**src/rtl/mac_pkg.sv**
```systemverilog
`default_nettype none
// +----------------------------------------------------------------------------+
// | mac_pkg : shared widths and FSM state encoding for the MAC operand feeder  |
// | Rev 1.0 : initial release                                                  |
// +----------------------------------------------------------------------------+
package mac_pkg;
  localparam int DATA_W = 16;
  localparam int ACC_W  = 36;

  typedef enum logic [2:0] {
    ST_IDLE  = 3'd0,
    ST_CLEAR = 3'd1,
    ST_RUN   = 3'd2,
    ST_DRAIN = 3'd3,
    ST_DONE  = 3'd4
  } feeder_state_t;
endpackage
`default_nettype wire

```
**src/rtl/mac_operand_fifo.sv**
```systemverilog
`default_nettype none
// +----------------------------------------------------------------------------+
// | mac_operand_fifo : synchronous FIFO holding packed {a,b} operand pairs     |
// | Rev 1.0 : initial release                                                  |
// +----------------------------------------------------------------------------+
module mac_operand_fifo #(
  parameter int WIDTH = 32,
  parameter int DEPTH = 8
) (
  input  logic                     clk,
  input  logic                     reset,
  input  logic                     push,
  input  logic [WIDTH-1:0]         wdata,
  input  logic                     pop,
  output logic [WIDTH-1:0]         rdata,
  output logic                     full,
  output logic                     empty,
  output logic [$clog2(DEPTH):0]   count
);
  localparam int PTR_W = $clog2(DEPTH);

  logic [WIDTH-1:0] mem [DEPTH];
  logic [PTR_W-1:0] wr_ptr;
  logic [PTR_W-1:0] rd_ptr;

  // Storage is not reset; only the pointers and count define what is valid.
  always_ff @(posedge clk) begin
    if (push) mem[wr_ptr] <= wdata;
  end

  always_ff @(posedge clk) begin
    if (!reset) begin
      wr_ptr <= '0;
      rd_ptr <= '0;
      count  <= '0;
    end else begin
      if (push) wr_ptr <= wr_ptr + 1'b1;
      if (pop)  rd_ptr <= rd_ptr + 1'b1;
      case ({push, pop})
        2'b10:   count <= count + 1'b1;
        2'b01:   count <= count - 1'b1;
        default: count <= count;
      endcase
    end
  end

  assign rdata = mem[rd_ptr];
  assign full  = (count == (PTR_W+1)'(DEPTH));
  assign empty = (count == '0);
endmodule
`default_nettype wire

```
**src/rtl/mac_operand_feeder.sv**
```systemverilog
`default_nettype none
// +----------------------------------------------------------------------------+
// | mac_operand_feeder : buffers operand pairs and issues len pairs to the MAC |
// | Optional macro FEEDER_STALL_CNT_EN adds the stall_cnt output.              |
// | Rev 1.0 : initial release                                                  |
// +----------------------------------------------------------------------------+
module mac_operand_feeder #(
  parameter int DATA_W  = mac_pkg::DATA_W,
  parameter int DEPTH   = 8,
  parameter int LEN_W   = 8,
  parameter int MAC_LAT = 1
) (
  input  logic              clk,
  input  logic              reset,
  input  logic              in_valid,
  output logic              in_ready,
  input  logic [DATA_W-1:0] in_a,
  input  logic [DATA_W-1:0] in_b,
  input  logic              start,
  input  logic [LEN_W-1:0]  len,
  output logic              busy,
  output logic [DATA_W-1:0] mac_a,
  output logic [DATA_W-1:0] mac_b,
  output logic              mac_clr,
  output logic              done
`ifdef FEEDER_STALL_CNT_EN
  ,
  output logic [15:0]       stall_cnt
`endif
);
  import mac_pkg::*;

  localparam int CNT_W = $clog2(DEPTH) + 1;
  localparam int DRN_W = $clog2(MAC_LAT + 2);

  feeder_state_t       state;
  feeder_state_t       state_nx;
  logic [LEN_W-1:0]    rem;
  logic [DRN_W-1:0]    drain_cnt;
  logic                push;
  logic                pop;
  logic                fifo_full;
  logic                fifo_empty;
  logic [CNT_W-1:0]    fifo_count;
  logic [2*DATA_W-1:0] fifo_rdata;

  assign push = in_valid && in_ready;
  assign pop  = (state == ST_RUN) && !fifo_empty;

  mac_operand_fifo #(
    .WIDTH (2*DATA_W),
    .DEPTH (DEPTH)
  ) u_fifo (
    .clk   (clk),
    .reset (reset),
    .push  (push),
    .wdata ({in_a, in_b}),
    .pop   (pop),
    .rdata (fifo_rdata),
    .full  (fifo_full),
    .empty (fifo_empty),
    .count (fifo_count)
  );

  always_ff @(posedge clk) begin
    if (!reset) state <= ST_IDLE;
    else        state <= state_nx;
  end

  always_comb begin
    state_nx = state;
    mac_clr  = 1'b0;
    done     = 1'b0;
    busy     = 1'b1;
    case (state)
      ST_IDLE: begin
        busy = 1'b0;
        if (start) state_nx = ST_CLEAR;
      end
      ST_CLEAR: begin
        mac_clr  = 1'b1;
        state_nx = (rem != '0) ? ST_RUN : ST_DRAIN;
      end
      ST_RUN: begin
        if (pop && rem == LEN_W'(1)) state_nx = ST_DRAIN;
      end
      ST_DRAIN: begin
        if (drain_cnt == DRN_W'(MAC_LAT)) state_nx = ST_DONE;
      end
      ST_DONE: begin
        done     = 1'b1;
        state_nx = ST_IDLE;
      end
      default: state_nx = ST_IDLE;
    endcase
  end

  always_ff @(posedge clk) begin
    if (!reset) begin
      rem       <= '0;
      drain_cnt <= '0;
      mac_a     <= '0;
      mac_b     <= '0;
      in_ready  <= 1'b0;
    end else begin
      // Next-cycle full: stays full without a pop, or the last free slot fills now.
      in_ready <= !((fifo_full && !pop) ||
                    (fifo_count == CNT_W'(DEPTH-1) && push && !pop));
      {mac_a, mac_b} <= pop ? fifo_rdata : '0;
      if (state == ST_IDLE && start) rem <= len;
      else if (pop)                  rem <= rem - 1'b1;
      drain_cnt <= (state == ST_DRAIN) ? drain_cnt + 1'b1 : '0;
    end
  end

`ifdef FEEDER_STALL_CNT_EN
  always_ff @(posedge clk) begin
    if (!reset)
      stall_cnt <= '0;
    else if (state == ST_IDLE && start)
      stall_cnt <= '0;
    else if (state == ST_RUN && fifo_empty && stall_cnt != 16'hFFFF)
      stall_cnt <= stall_cnt + 1'b1;
  end
`endif
endmodule
`default_nettype wire
```
**config.mk**
```make
export PLATFORM = ihp-sg13g2
export DESIGN_NAME = mac_operand_feeder
export DESIGN_NICKNAME = d
export VERILOG_FILES = /design/src/rtl/mac_pkg.sv /design/src/rtl/mac_operand_fifo.sv /design/src/rtl/mac_operand_feeder.sv
export SDC_FILE = /design/constraint.sdc
export NUM_CORES = 1
export LEC_CHECK = 0
export ABC_AREA = 1
export BUFFER_PORTS_ARGS = -buffer_cell sg13g2_buf_2
export CORE_MARGIN = 22
export CORE_UTILIZATION = 45
export CTS_CLUSTER_DIAMETER = 30
export CTS_CLUSTER_SIZE = 7
export DETAILED_ROUTE_END_ITERATION = 6
export PLACE_DENSITY = 0.67
export SETUP_SLACK_MARGIN = 0.5
export SLEW_MARGIN = 25
export SYNTH_ARGS = -nofsm -noshare
export SYNTH_HDL_FRONTEND = slang
export SYNTH_SLANG_ARGS = --single-unit
```
**constraint.sdc**
```tcl
create_clock -name clk -period 1.35 [get_ports clk]
set_input_delay 0.405 -clock clk [delete_from_list [all_inputs] [get_ports clk]]
set_output_delay 0.405 -clock clk [all_outputs]
set_load 0.05 [all_outputs]
```
**ihp-sg13g2_excerpts/config.mk**
```make
# Excerpt of ihp-sg13g2/config.mk
# A value set with ?= is a default, which the design's own settings replace.
export DONT_USE_CELLS += \
sg13g2_lgcp_1 \
sg13g2_sighold \
sg13g2_slgcp_1 \
sg13g2_dfrbp_2
export CORE_MARGIN ?= 17.5
export PLACE_DENSITY ?= 0.65
export MIN_ROUTING_LAYER    ?= Metal2
export MAX_ROUTING_LAYER    ?= Metal5
```
**ihp-sg13g2_excerpts/tech.lef**
```lef
# Excerpt of ihp-sg13g2/lef/sg13g2_tech.lef
LAYER Metal1
  TYPE ROUTING ;
  DIRECTION HORIZONTAL ;
  PITCH 0.42 ;
  WIDTH 0.16 ;
END Metal1
LAYER Metal2
  TYPE ROUTING ;
  DIRECTION VERTICAL ;
  PITCH 0.48 ;
  WIDTH 0.20 ;
END Metal2
LAYER Metal3
  TYPE ROUTING ;
  DIRECTION HORIZONTAL ;
  PITCH 0.42 ;
  WIDTH 0.20 ;
END Metal3
LAYER Metal4
  TYPE ROUTING ;
  DIRECTION VERTICAL ;
  PITCH 0.48 ;
  WIDTH 0.20 ;
END Metal4
LAYER Metal5
  TYPE ROUTING ;
  DIRECTION HORIZONTAL ;
  PITCH 0.42 ;
  WIDTH 0.20 ;
END Metal5
# Excerpt of ihp-sg13g2/lef/sg13g2_stdcell.lef
SITE CoreSite
  CLASS CORE ;
  SIZE 0.48 BY 3.78 ;
END CoreSite
```
**ihp-sg13g2_excerpts/setRC.tcl**
```tcl
# Excerpt of ihp-sg13g2/setRC.tcl
# kohm/um and pF/um, for estimates until the routed wires are extracted.
set_layer_rc -layer Metal2 -resistance 2.53519E-03 -capacitance 1.69121E-04
set_layer_rc -layer Metal3 -resistance 1.54329E-03 -capacitance 1.82832E-04
set_layer_rc -layer Metal4 -resistance 6.31424E-04 -capacitance 1.66454E-04
set_layer_rc -layer Metal5 -resistance 6.84051E-04 -capacitance 8.57431E-05
set_wire_rc -signal -resistance 2.07259E-03 -capacitance 1.73072E-04
set_wire_rc -clock -resistance 2.48603E-03 -capacitance 1.44812E-04
```
**ihp-sg13g2_excerpts/cells.lib**
```liberty
/* Parts of the Liberty data used for synthesis and timing (excerpt, values as in the source).
   Cells: for some kinds of gate, the type with the most instances after synthesis of the first run.
   Some cells of the worst setup path after layout of the first run are included. Delay tables are
   given for some arcs of that path. Other cells, attributes and tables are omitted. */
/* ihp-sg13g2/lib/sg13g2_stdcell_typ_1p20V_25C.lib */
library (sg13g2_stdcell_typ_1p20V_25C) {
  delay_model : table_lookup;
  capacitive_load_unit (1,pf);
  leakage_power_unit : "1pW";
  time_unit : "1ns";
  voltage_unit : "1V";
  nom_temperature : 25;
  nom_voltage : 1.2;
  operating_conditions (sg13g2_stdcell_typ_1p20V_25C) {
    process : 1;
    temperature : 25;
    voltage : 1.2;
  }
  lu_table_template (TIMING_DELAY_7x7ds1) {
    variable_1 : input_net_transition;
    variable_2 : total_output_net_capacitance;
  }
  cell (sg13g2_dfrbpq_1) {
    area : 48.9888;
    cell_leakage_power : 510.516;
    pin (Q) {
      direction : "output";
      function : "IQ";
    }
    pin (CLK) {
      direction : "input";
      capacitance : 0.00276968;
    }
    pin (D) {
      direction : "input";
      capacitance : 0.00141962;
    }
    pin (RESET_B) {
      direction : "input";
      capacitance : 0.00508666;
    }
    ff (IQ,IQN) {
      clear : "RESET_B'";
      clocked_on : "CLK";
      next_state : "D";
    }
  }
  cell (sg13g2_nand2_1) {
    area : 7.2576;
    cell_leakage_power : 81.2456;
    pin (Y) {
      direction : "output";
      function : "!(A*B)";
      timing () {
        related_pin : "A";
        timing_sense : negative_unate;
        timing_type : combinational;
        cell_rise (TIMING_DELAY_7x7ds1) {
          index_1 ("0.0186, 0.0966, 0.174, 0.3294, 0.6408, 1.263, 2.5074");
          index_2 ("0.001, 0.0234, 0.039, 0.0648, 0.108, 0.18, 0.3");
          values ( \
            "0.022718, 0.0868603, 0.130096, 0.20142, 0.320847, 0.520133, 0.85146", \
            "0.0437056, 0.129513, 0.174291, 0.246105, 0.365471, 0.565524, 0.89649", \
            "0.0541793, 0.163308, 0.213434, 0.287968, 0.407899, 0.606988, 0.938816", \
            "0.0673349, 0.215685, 0.278617, 0.36541, 0.493274, 0.695091, 1.0268", \
            "0.0822709, 0.29173, 0.37664, 0.49014, 0.644312, 0.865312, 1.20561", \
            "0.0964593, 0.388683, 0.511224, 0.665425, 0.871485, 1.1448, 1.53076", \
            "0.10454, 0.507495, 0.681373, 0.905076, 1.19194, 1.56387, 2.05647" \
          );
        }
      }
    }
    pin (A) {
      direction : "input";
      capacitance : 0.00288593;
    }
    pin (B) {
      direction : "input";
      capacitance : 0.00297812;
    }
  }
  cell (sg13g2_nor2_2) {
    area : 10.8864;
    pin (Y) {
      direction : "output";
      function : "!(A+B)";
      timing () {
        related_pin : "A";
        timing_sense : negative_unate;
        timing_type : combinational;
        cell_fall (TIMING_DELAY_7x7ds1) {
          index_1 ("0.0186, 0.0966, 0.174, 0.3294, 0.6408, 1.263, 2.5074");
          index_2 ("0.001, 0.0234, 0.039, 0.0648, 0.108, 0.18, 0.3");
          values ( \
            "0.0236448, 0.0508169, 0.0683908, 0.097183, 0.145152, 0.224997, 0.357875", \
            "0.0488899, 0.091966, 0.11369, 0.145627, 0.195128, 0.275196, 0.407952", \
            "0.0630889, 0.119788, 0.147083, 0.184969, 0.24015, 0.323685, 0.457255", \
            "0.0821447, 0.160538, 0.196736, 0.246165, 0.313683, 0.409898, 0.552432", \
            "0.107761, 0.21851, 0.269656, 0.336558, 0.427792, 0.549322, 0.718819", \
            "0.140389, 0.295625, 0.369342, 0.466302, 0.592059, 0.759088, 0.979223", \
            "0.180284, 0.392225, 0.497334, 0.637543, 0.821696, 1.05597, 1.36156" \
          );
        }
      }
    }
    pin (A) {
      direction : "input";
      capacitance : 0.00580332;
    }
    pin (B) {
      direction : "input";
      capacitance : 0.00560432;
    }
  }
  cell (sg13g2_o21ai_1) {
    area : 9.072;
    cell_leakage_power : 126.64;
    pin (Y) {
      direction : "output";
      function : "!((A1+A2)*B1)";
    }
    pin (A1) {
      direction : "input";
      capacitance : 0.00337155;
    }
    pin (A2) {
      direction : "input";
      capacitance : 0.0033406;
    }
    pin (B1) {
      direction : "input";
      capacitance : 0.00320963;
    }
  }
}
```
* Word-level counts from Yosys, hierarchy flattened
Memory sizes are Yosys's and may differ from the RTL's. A register that Yosys moved wholly into a read port is not among the register bits. Index checks and enable logic that the tools add are counted.
Cells by class: $add $sub $neg 6, eq/ne operators 13, muxes and demuxes 13, reductions and logical operators 20
Operator list (number):
- $mux 8 | 2
- $pmux 3 s4 | 1
- $mux 3 | 3
- $eq 8x1->1 const B | 1
- $pmux 4 s2 | 1
- $reduce_bool 8->1 | 1
- $sub 8x1->8 const B | 1
- $logic_and 1x1->1 | 7
- $add 3x1->3 const B | 2
- $eq 3x2->1 const B | 2
- $mux 1 | 6
- $add 4x1->4 const B | 1
- $eq 2x1->1 const B | 2
- $eq 4x3->1 const B | 1
- $eq 4x4->1 const B | 1
- $logic_not 1->1 | 4
- $logic_not 4->1 | 1
- $ne 2x2->1 const B | 2
- $reduce_and 2->1 | 2
- $reduce_bool 2->1 | 2
- $sub 4x1->4 const B | 1
- $eq 3x1->1 const B | 1
- $eq 3x3->1 const B | 1
- $logic_not 3->1 | 1
- other kinds (5) | 5
Storage, ports and cells: flip-flop bits (word level) 24, RAM bits 256, bits of input ports 44, word-level logic and storage cells 60, memories kept 1
Memory list:
- u_fifo.mem | depth 8, bits a word 32, rd ports 1, clocked after Yosys merged registers in 1, wr ports 1, RTL line mac_operand_fifo.sv:22 | logic [WIDTH-1:0] mem [DEPTH];

* Logic depth before layout (Yosys ltp)
Gate-level depths: netlist of the first run.
word-level depth 7, gate-level depth with buffers 11

* Hierarchy
Synthesis of the first run repeated with hierarchy kept, for this count alone.
Second synthesis, totals: cells, all modules 1597, area, all modules 27128.8 µm²
Modules (own cells, without submodules):
- mac_operand_fifo | times used 1, cells an instance 1412, area each 23492.9 µm², sequential area each 13178.0 µm²
- mac_operand_feeder | times used 1, cells an instance 185, area each 3636.0 µm², sequential area each 2253.5 µm²

* Worst setup path before layout of the first run
Ideal clock, no wire load.
path type reg2reg, start reg state[2], end reg rem[4], library setup time 0.129 ns, data arrival time 1.091 ns, data required time 1.221 ns, setup slack 0.130 ns, stages on the path, launching flop included 8, path buffers 0, path through dfrbpq_1 nor2_1 nand2_1 nor2_2 inv_2 nand2_1 a21oi_1 nor3_1
On the way: word-level cells in the longest chain between the ends 3, elaborated cells between the ends (all ways) 6
Ends and longest elaborated chain:
- start: declaration | RTL line mac_operand_feeder.sv:36 | feeder_state_t state;
- start signal: assignment | RTL line mac_operand_feeder.sv:67 | else state <= state_nx;
- $eq 3x2->1 / $logic_not 3->1 (equally long branches) | RTL line mac_operand_feeder.sv:48, mac_operand_feeder.sv:110
- $logic_and 1x1->1 (on tied branches) | RTL line mac_operand_feeder.sv:48, mac_operand_feeder.sv:110
- $reduce_bool 2->1 (no line) / $mux 8 (equally long branches)
- end signal: assignment | RTL line mac_operand_feeder.sv:110 | if (state == ST_IDLE && start) rem <= len;
- end signal: assignment | RTL line mac_operand_feeder.sv:111 | else if (pop) rem <= rem - 1'b1;
- end: declaration | RTL line mac_operand_feeder.sv:38 | logic [LEN_W-1:0] rem;
Several ways; a longest one is shown, not always the timed one. A chain may end at the register's enable or synchronous reset.

* Final worst setup path of the first run
start reg u_fifo.count[2], end reg u_fifo.count[2]
On the way: word-level cells in the longest chain between the ends 5, elaborated cells between the ends (all ways) 9
Ends and longest elaborated chain:
- start: declaration | RTL line mac_operand_fifo.sv:18 | output logic [$clog2(DEPTH):0] count
- start signal: assignment | RTL line mac_operand_fifo.sv:40 | 2'b10: count <= count + 1'b1;
- start signal: assignment | RTL line mac_operand_fifo.sv:41 | 2'b01: count <= count - 1'b1;
- start signal: assignment | RTL line mac_operand_fifo.sv:42 | default: count <= count;
- $logic_not 4->1 | RTL line mac_operand_fifo.sv:49 | assign empty = (count == '0);
- $logic_not 1->1 | RTL line mac_operand_feeder.sv:48 | assign pop = (state == ST_RUN) && !fifo_empty;
- $logic_and 1x1->1 | RTL line mac_operand_feeder.sv:48
- $eq 2x1->1 / $eq 2x2->1 (equally long branches) | RTL line mac_operand_fifo.sv:39 | case ({push, pop})
- $pmux 4 s2 / $reduce_bool 2->1 (equally long branches)
Several ways; a longest one is shown, not always the timed one.

* The excerpt's cells in the synthesized netlist of the first run
Cells by type:
- dfrbpq_1 | number 312, total area 15284.5 µm²
- nand2_1 | number 294, total area 2133.7 µm²
- o21ai_1 | number 270, total area 2449.4 µm²
- nor2_2 | number 4, total area 43.5 µm²
- types not in the excerpt (24) | number 584, total area 5451.7 µm²
- all cells | number 1464, total area 25362.9 µm²

* Slew, load and delay along the final worst setup path of the first run
Loads are pin plus wire capacitance. Wire resistance can move a delay away from a plain table lookup.
Launch: path type reg2reg, clock arrival at the launching flip-flop 0.4030 ns
Arcs:
- dfrbpq_2 | timing arc CLK -> Q, edge in and out rise -> fall, wire delay to the input 0.0000 ns, slew at the input 0.0217 ns, fanout 4, output load 0.0243 pF, arc delay 0.1998 ns, arrival at the output 0.6028 ns
- nor2_2 | timing arc A -> Y, edge in and out fall -> rise, wire delay to the input 0.0005 ns, slew at the input 0.0498 ns, fanout 2, output load 0.0075 pF, arc delay 0.0689 ns, arrival at the output 0.6722 ns
- buf_1 | timing arc A -> X, edge in and out rise -> rise, wire delay to the input 0.0001 ns, slew at the input 0.0496 ns, fanout 1, output load 0.0074 pF, arc delay 0.0818 ns, arrival at the output 0.7541 ns
- nand3_1 | timing arc C -> Y, edge in and out rise -> fall, wire delay to the input 0.0001 ns, slew at the input 0.0400 ns, fanout 3, output load 0.0130 pF, arc delay 0.1377 ns, arrival at the output 0.8919 ns
- nand2_2 | timing arc A -> Y, edge in and out fall -> rise, wire delay to the input 0.0001 ns, slew at the input 0.1289 ns, fanout 3, output load 0.0364 pF, arc delay 0.1198 ns, arrival at the output 1.0119 ns
- buf_8 | timing arc A -> X, edge in and out rise -> rise, wire delay to the input 0.0004 ns, slew at the input 0.1037 ns, fanout 3, output load 0.0245 pF, arc delay 0.1052 ns, arrival at the output 1.1174 ns
- nor2_2 | timing arc A -> Y, edge in and out rise -> fall, wire delay to the input 0.0003 ns, slew at the input 0.0290 ns, fanout 3, output load 0.0186 pF, arc delay 0.0498 ns, arrival at the output 1.1676 ns
- o21ai_1 | timing arc A1 -> Y, edge in and out fall -> rise, wire delay to the input 0.0004 ns, slew at the input 0.0438 ns, fanout 4, output load 0.0263 pF, arc delay 0.2543 ns, arrival at the output 1.4223 ns
- nand3_1 | timing arc C -> Y, edge in and out rise -> fall, wire delay to the input 0.0001 ns, slew at the input 0.2835 ns, fanout 1, output load 0.0086 pF, arc delay 0.1728 ns, arrival at the output 1.5952 ns
- nand2_1 | timing arc A -> Y, edge in and out fall -> rise, wire delay to the input 0.0001 ns, slew at the input 0.1129 ns, fanout 1, output load 0.0106 pF, arc delay 0.0846 ns, arrival at the output 1.6800 ns
- nor2b_2 | timing arc A -> Y, edge in and out rise -> fall, wire delay to the input 0.0002 ns, slew at the input 0.0755 ns, fanout 1, output load 0.0043 pF, arc delay 0.0396 ns, arrival at the output 1.7198 ns
End of the path: data arrival time 1.7198 ns, data required time 1.6390 ns, setup slack -0.0808 ns

==> out/results.txt, run 1 <==
Status: finished, violations left
Failing checks: max-fanout violations, negative setup slack
Num rows: 62
Initial Util: 45.6%
Critical path destination: u_fifo.count[2]
Final wirelength: 73.8 mm
Worst slew margin: 88.5%
# Taps: 0
Worst setup margin: -0.0808 ns
# diodes: 0
# IOs: 80
DP Wirelength: 36.6 mm
Most common cell after layout, fill and taps aside: tiehi
Final Wtd Congestion: 0.484
Global-route wire length before repair: 94.2 mm
Die span in y: 281 um
CTS clk-pin slew, worst paths: 0.02 ns
R2R Path Start: u_fifo.count[2]
Hold depth: 3
Sequential fraction of the synthesis area: 60.3%
Worst Hold Margin: 0.176 ns
Post-synthesis area per instance: 17.3 um^2
Deepest clock path buffer count: 3
Synthesis-stage register bit count: 312
Root Driver: buf_8
CP Data Required Time: 1.64 ns
Worst Setup Path Type: reg2reg
Power Density: 927 mW/mm^2
Final Max Slew Viols: 0
Sum Neg Setup Slack: -0.169 ns
Peak supply drop: 17.4 mV
Vias post-DR: 13900
CP Max Fanout: 4
Post-route DRC: 0
Area Growth Syn to Fin: 63.6%
Commonest cells after routing, fill and taps aside: 312 x tiehi, 285 x dfrbpq_1, 270 x o21ai_1, 213 x buf_16, 163 x nand2_1
Synth cell types: 28
First-pass iteration count of the detailed router: 5
Total Nets Final: 2169
RR Endpoint: u_fifo.count[2]
Hold Crit Class: in2reg
RSZ-0062 raised after global routing: true
Vias per cell: 6.34
Final setup fails: 4
CTS Buf Count: 109
Fill cell count: 1899
Avg WL per Cell: 33.6 um
Share of cells above drive strength 1: 32.0%
Antenna-violating nets left: 0
Maxcap violations: 0
Number of global-route vias before repair: 12800
Final hold vios: 0
CTS tree: built
Worst-margin pin slew: 0.288 ns
R2R Setup Slk: -0.08 ns
CTS Hold Buffers Added: 0
IO Port Bufs: 79
Mapped cell area: 0.0254 mm^2
Clock sink count: 312
Final period utilization: 106%
Die area: 0.0792 mm^2
Layout Cells excl Fill: 2195
Largest net degree at the start of global routing: 17
Core ar.: 0.0556 mm^2
DRT iter0 DRCs: 1358
Total track usage: 10.0%
CP Capture Type: flip-flop
Critical Path Start: u_fifo.count[2]
Initial antenna violation count: 0
Leak pwr: 1410 nW
Post-placement cell area: 0.0294 mm^2
Fin crit period: 1.43 ns
Design area: 0.0415 mm^2
CP Launch Type: flip-flop
Inst Count DP: 1921
Max-fanout violation count: 1
Mapped Cells: 1464
Die Wd: 281 um
Total Power: 0.0385 W
R2R depth: 10
H-tree depth: 4
Layout Skew: 0.0114 ns
Synthesis Warnings: 1
Overflow after GRT: 0
Skew-Pair Late Insertion Delay: 0.41 ns
Fmax: 699 MHz
Critical Path AT: 1.72 ns
-- state kept, by name, summed over array words and instances, names as in the netlist --
name	count
u_fifo.wr_ptr	3
rem	8
u_fifo.mem	256
drain_cnt	2
u_fifo.rd_ptr	3
in_ready	1
mac_b	16
state	3
mac_a	16
u_fifo.count	4
-- metrics by stage --
step / worst slack (ns) / util (%)
6_report: -0.0808 / 74.7
3_3_place_gp: -0.0465 / 52.9
5_1_grt: -0.188 / 74.7
4_1_cts: 0.0288 / 71.7
2_1_floorplan: 0.259 / -
3_5_place_dp: -0.0702 / 52.9
-- worst max-delay path, cell delays in order, from the launching register on --
cell	delay, ns
dfrbpq_2	0.20
nor2_2	0.07
buf_1	0.08
nand3_1	0.14
nand2_2	0.12
buf_8	0.11
nor2_2	0.05
o21ai_1	0.25
nand3_1	0.17
nand2_1	0.08
nor2b_2	0.04
-- layout make-up --
class                           instances  area [um^2]  share of cell area (%)
Sequential cell                       312        15300                    37.0
Clock inverter                         50          336                   0.809
Tie cell                              312         2260                    5.46
Timing Repair Buffer                  342         7920                    19.1
Multi-Input combinational cell        975         9650                    23.3
Inverter                               73          494                    1.19
Clock buffer                          131         5500                    13.2
-- worst min path at each step --
| stage | startpoint | to | slack [ns] |
|---|---|---|---|
| floorplan | drain_cnt[0] | drain_cnt[0] | 0.24 |
| global placement | drain_cnt[0] | drain_cnt[0] | 0.25 |
| detailed placement | drain_cnt[0] | drain_cnt[0] | 0.27 |
| CTS | in_b[10] | u_fifo.mem[7][10] | 0.13 |
| global route | in_a[11] | u_fifo.mem[7][27] | 0.15 |
| finish | in_a[3] | u_fifo.mem[7][19] | 0.18 |
-- synth_stat cells --
cell type | n | area [um^2]
nor3_2 | 1 | 16.3
buf_4 | 15 | 218
tiehi | 1 | 7.26
nor2_2 | 4 | 43.5
a22oi_1 | 16 | 174
buf_1 | 57 | 414
nand2_2 | 3 | 32.7
mux2_1 | 20 | 363
nor3_1 | 27 | 245
a221oi_1 | 27 | 392
buf_8 | 1 | 23.6
nand3_1 | 79 | 717
dfrbpq_1 | 312 | 15300
a21o_1 | 9 | 114
nor4_1 | 2 | 21.8
nor2b_2 | 2 | 25.4
inv_8 | 1 | 18.1
nand4_1 | 2 | 21.8
nand2_1 | 294 | 2130
nor2_1 | 54 | 392
inv_2 | 4 | 29.0
buf_2 | 30 | 272
a21oi_1 | 67 | 608
inv_1 | 68 | 370
xnor2_1 | 1 | 14.5
o21ai_1 | 270 | 2450
nand2b_1 | 74 | 671
and3_1 | 23 | 292
-- power by group --
part	total (W)	switching (W)	internal, W
logic	0.00548	0.00290	0.00258
registers	0.0152	0.000714	0.0145
clock network	0.0178	0.00470	0.0131
-- cells by family (layout without fill, tap and decap cells) --
family / count (synthesis) / in the layout / share of synthesized area, %
xor+xnor: 1 / 1 / 0.0572
other cells: 1 / 312 / 0.0286
compound gates: 389 / 389 / 14.7
simple gates: 565 / 565 / 18.2
flops: 312 / 312 / 60.3
mux: 20 / 20 / 1.43
buf+inv: 176 / 596 / 5.30
-- routing by layer --
layer / wire length (um) / vias up / global-route usage (%)
Metal2: 39400 / 6667 / 27.4
Metal1: - / 6326 / -
Metal5: 44 / - / 0
Metal3: 27000 / 930 / 13.7
Metal4: 7370 / 4 / 0.517
-- timing repair --
action / in CTS / in global routing
pin swaps: 31 / 26
endpoints found under the setup margin: 345 / 348
setup buffers: 73 / 20
gates resized for setup: 465 / 187
(Power assumes the default switching activity.)
==> run 2, diff against run 1 <==
==> constraint.sdc (replaced) <==
create_clock -name clk -period 1.35 [get_ports clk]
set_input_delay 0.27 -clock clk [delete_from_list [all_inputs] [get_ports clk]]
set_output_delay 0.27 -clock clk [all_outputs]
set_load 0.05 [all_outputs]
==> out/results.txt, run 2 (synthesis results as in run 1) <==
Status: finished, violations left
Failing checks: max-fanout violations
# IOs: 80 (unchanged)
Die area: 0.0792 mm^2 (unchanged)
Hold path start: in_a[11]
Critical Path AT: 1.52 ns (-0.20 ns)
Avg WL per Cell: 33.9 um (+1.0%)
Most common cell after layout, fill and taps aside: tiehi
Commonest cells after routing, fill and taps aside: 312 x tiehi, 283 x dfrbpq_1, 270 x o21ai_1, 214 x buf_16, 160 x nand2_1
Buf+Inv Stages, Crit Path: 4 (+2)
R2R Setup Slk: 0.08 ns (+0.17 ns)
CP Cell Sequence: nand2_2, nor2_2, buf_2, nand2_2, buf_8, buf_16, buf_16, nand2_1, o21ai_1
Sequential share of power: 39.2% (-0.3 points)
Peak supply drop: 22.7 mV (+30%)
RSZ-0062 raised after global routing: true
R2R Path Start: in_ready
CTS tree: built
Largest stage delay, worst path: 0.19 ns (-0.06 ns)
RR Endpoint: u_fifo.mem[4][6]
Number of global-route vias before repair: 13000 (+1.4%)
Max FFs per register: 256 (unchanged)
Comb pwr share: 13.5% (-0.8 points)
Vias per cell: 6.39 (+0.76%)
Final wirelength: 75.5 mm (+2.4%)
Root Driver: buf_8
H-tree depth: 4 (unchanged)
Deepest clock path buffer count: 3 (unchanged)
Critical path depth in cells: 9 (-1)
Num rows: 62 (unchanged)
Worst slew margin: 88.6% (+0.11 points)
# Taps: 0 (unchanged)
Global-route wire length before repair: 95.5 mm (+1.3%)
CTS Buf Count: 105 (-3.7%)
Initial Util: 45.6% (unchanged)
Total Nets Final: 2199 (+1.4%)
Final Wtd Congestion: 0.505 (+4.3%)
Worst-margin pin slew: 0.285 ns (-0.00286 ns)
CP Capture Type: flip-flop
Critical Path Start: in_ready
Maxcap violations: 0 (unchanged)
DP Wirelength: 36.7 mm (+0.12%)
R2R depth: 9 (-1)
Top flop regs: u_fifo.mem x256, mac_a x16, mac_b x16
Worst Setup Path Type: reg2reg
Vias post-DR: 14200 (+2.1%)
CTS clk-pin slew, worst paths: 0.02 ns (about the same)
Core ar.: 0.0556 mm^2 (unchanged)
Critical path destination: u_fifo.mem[4][6]
Metal3 wire length: 27.6 mm (+2.3%)
Leak pwr: 1380 nW (-2.0%)
DRT iter0 DRCs: 1330 (-2.1%)
Total Power: 0.0388 W (+0.85%)
Cell family with most CP delay: simple AND/OR/NAND/NOR gates
Post-route DRC: 0 (unchanged)
Critical-path top delay cell: dfrbpq_2
Share of cells above drive strength 1: 33.2% (+1.2 points)
Skew-Pair Late Insertion Delay: 0.41 ns (about the same)
Clock sink count: 312 (unchanged)
Final setup fails: 0 (-4)
Final hold vios: 0 (unchanged)
Clk network pwr share: 47.3% (+1.1 points)
Final period utilization: 93.7% (-12 points)
Die Wd: 281 um (unchanged)
Total track usage: 10.2% (+0.15 points)
Area Growth Syn to Fin: 67.0%
Metal4 wire length: 8.12 mm (+10%)
CP Data Required Time: 1.61 ns (-0.03 ns)
Final Max Slew Viols: 0 (unchanged)
Sw power: 0.00836 W (+0.49%)
Largest net degree at the start of global routing: 17 (unchanged)
Hold Crit Class: in2reg
Overflow after GRT: 0 (unchanged)
# diodes: 0 (unchanged)
Power Density: 916 mW/mm^2 (-1.2%)
Initial antenna violation count: 0 (unchanged)
Design area: 0.0424 mm^2 (+2.1%)
Layout Skew: 0.0117 ns (+0.000335 ns)
Sw Ratio: 21.5% (-0.078 points)
Layout Cells excl Fill: 2225 (+1.4%)
Fmax: 790 MHz (+13%)
Reg with most FFs: u_fifo.mem
CP Max Fanout: 8 (+4)
Max-fanout violation count: 1 (unchanged)
WL Metal2: 39.8 mm (+1.0%)
Fin crit period: 1.27 ns (-0.165 ns)
Pint: 0.0304 W (+0.95%)
IO Port Bufs: 79 (unchanged)
Antenna-violating nets left: 0 (unchanged)
Inst Count DP: 1926 (+0.26%)
First-pass iteration count of the detailed router: 5 (unchanged)
CP Launch Type: flip-flop
Die span in y: 281 um (unchanged)
Post-placement cell area: 0.0293 mm^2 (-0.14%)
run 2: cell types whose count changed in the layout (fill, tap and decap cells not counted), sizes merged:
cell,change
dlygate4sd3,+5
buf,+39
inv,-14
run 2: layout make-up:
type	count	area, um^2
Clock buffer	141	5720
Clock inverter	36	261
Fill cell	1804	13200
Inverter	73	492
Multi-Input combinational cell	975	9680
Sequential cell	312	15300
Tie cell	312	2260
Timing Repair Buffer	376	8610
run 2: worst min-delay path: stages:
cell and delay (ns):
buf_2 0.06, nand2_2 0.03, o21ai_1 0.04
run 2: worst min path at each step:
stage / cells after the start / slack (ns) / to
detailed placement: 1 / 0.26 / drain_cnt[0]
floorplan: 1 / 0.24 / drain_cnt[0]
global placement: 1 / 0.25 / drain_cnt[0]
CTS: 3 / 0.02 / u_fifo.mem[7][25]
finish: 3 / 0.05 / u_fifo.mem[7][27]
global route: 3 / 0.02 / u_fifo.mem[7][27]
run 2: repair_timing:
item	in CTS	in global routing
endpoints found under the setup margin	344	347
hold buffers	5	0
endpoints found under the hold margin	5	0
resized for setup	541	174
setup buffers	80	37
pin swaps	43	42
gates cloned	0	0
run 2: stage by stage:
stage	hold WS, ns	worst slack, ns	util [%]	setup TNS [ns]
after floorplan	0.242	0.332	-	0
after global placement	0.251	-0.0446	52.8	-0.516
after detailed placement	0.260	-0.0566	52.8	-0.618
after CTS	0.0192	0.168	72.9	0
after global routing	0.0192	0.00724	76.2	0
final	0.0468	0.0846	76.2	0
run 2: layer usage:
layer	global-route usage [%]	vias to the layer above	share of wire (%)
Metal1	-	6369	-
Metal3	14.2	963	37
Metal5	0	-	0.045
Metal2	27.2	6883	53
Metal4	0.694	9	11
run 2: power by group through the flow:
stage                     clock [W]  sequential, W  combinational (W)
after floorplan                   0         0.0150            0.00253
after global placement            0         0.0150            0.00325
after detailed placement          0         0.0151            0.00334
after CTS                    0.0181         0.0151            0.00441
after global routing         0.0188         0.0153            0.00560
final                        0.0183         0.0152            0.00524
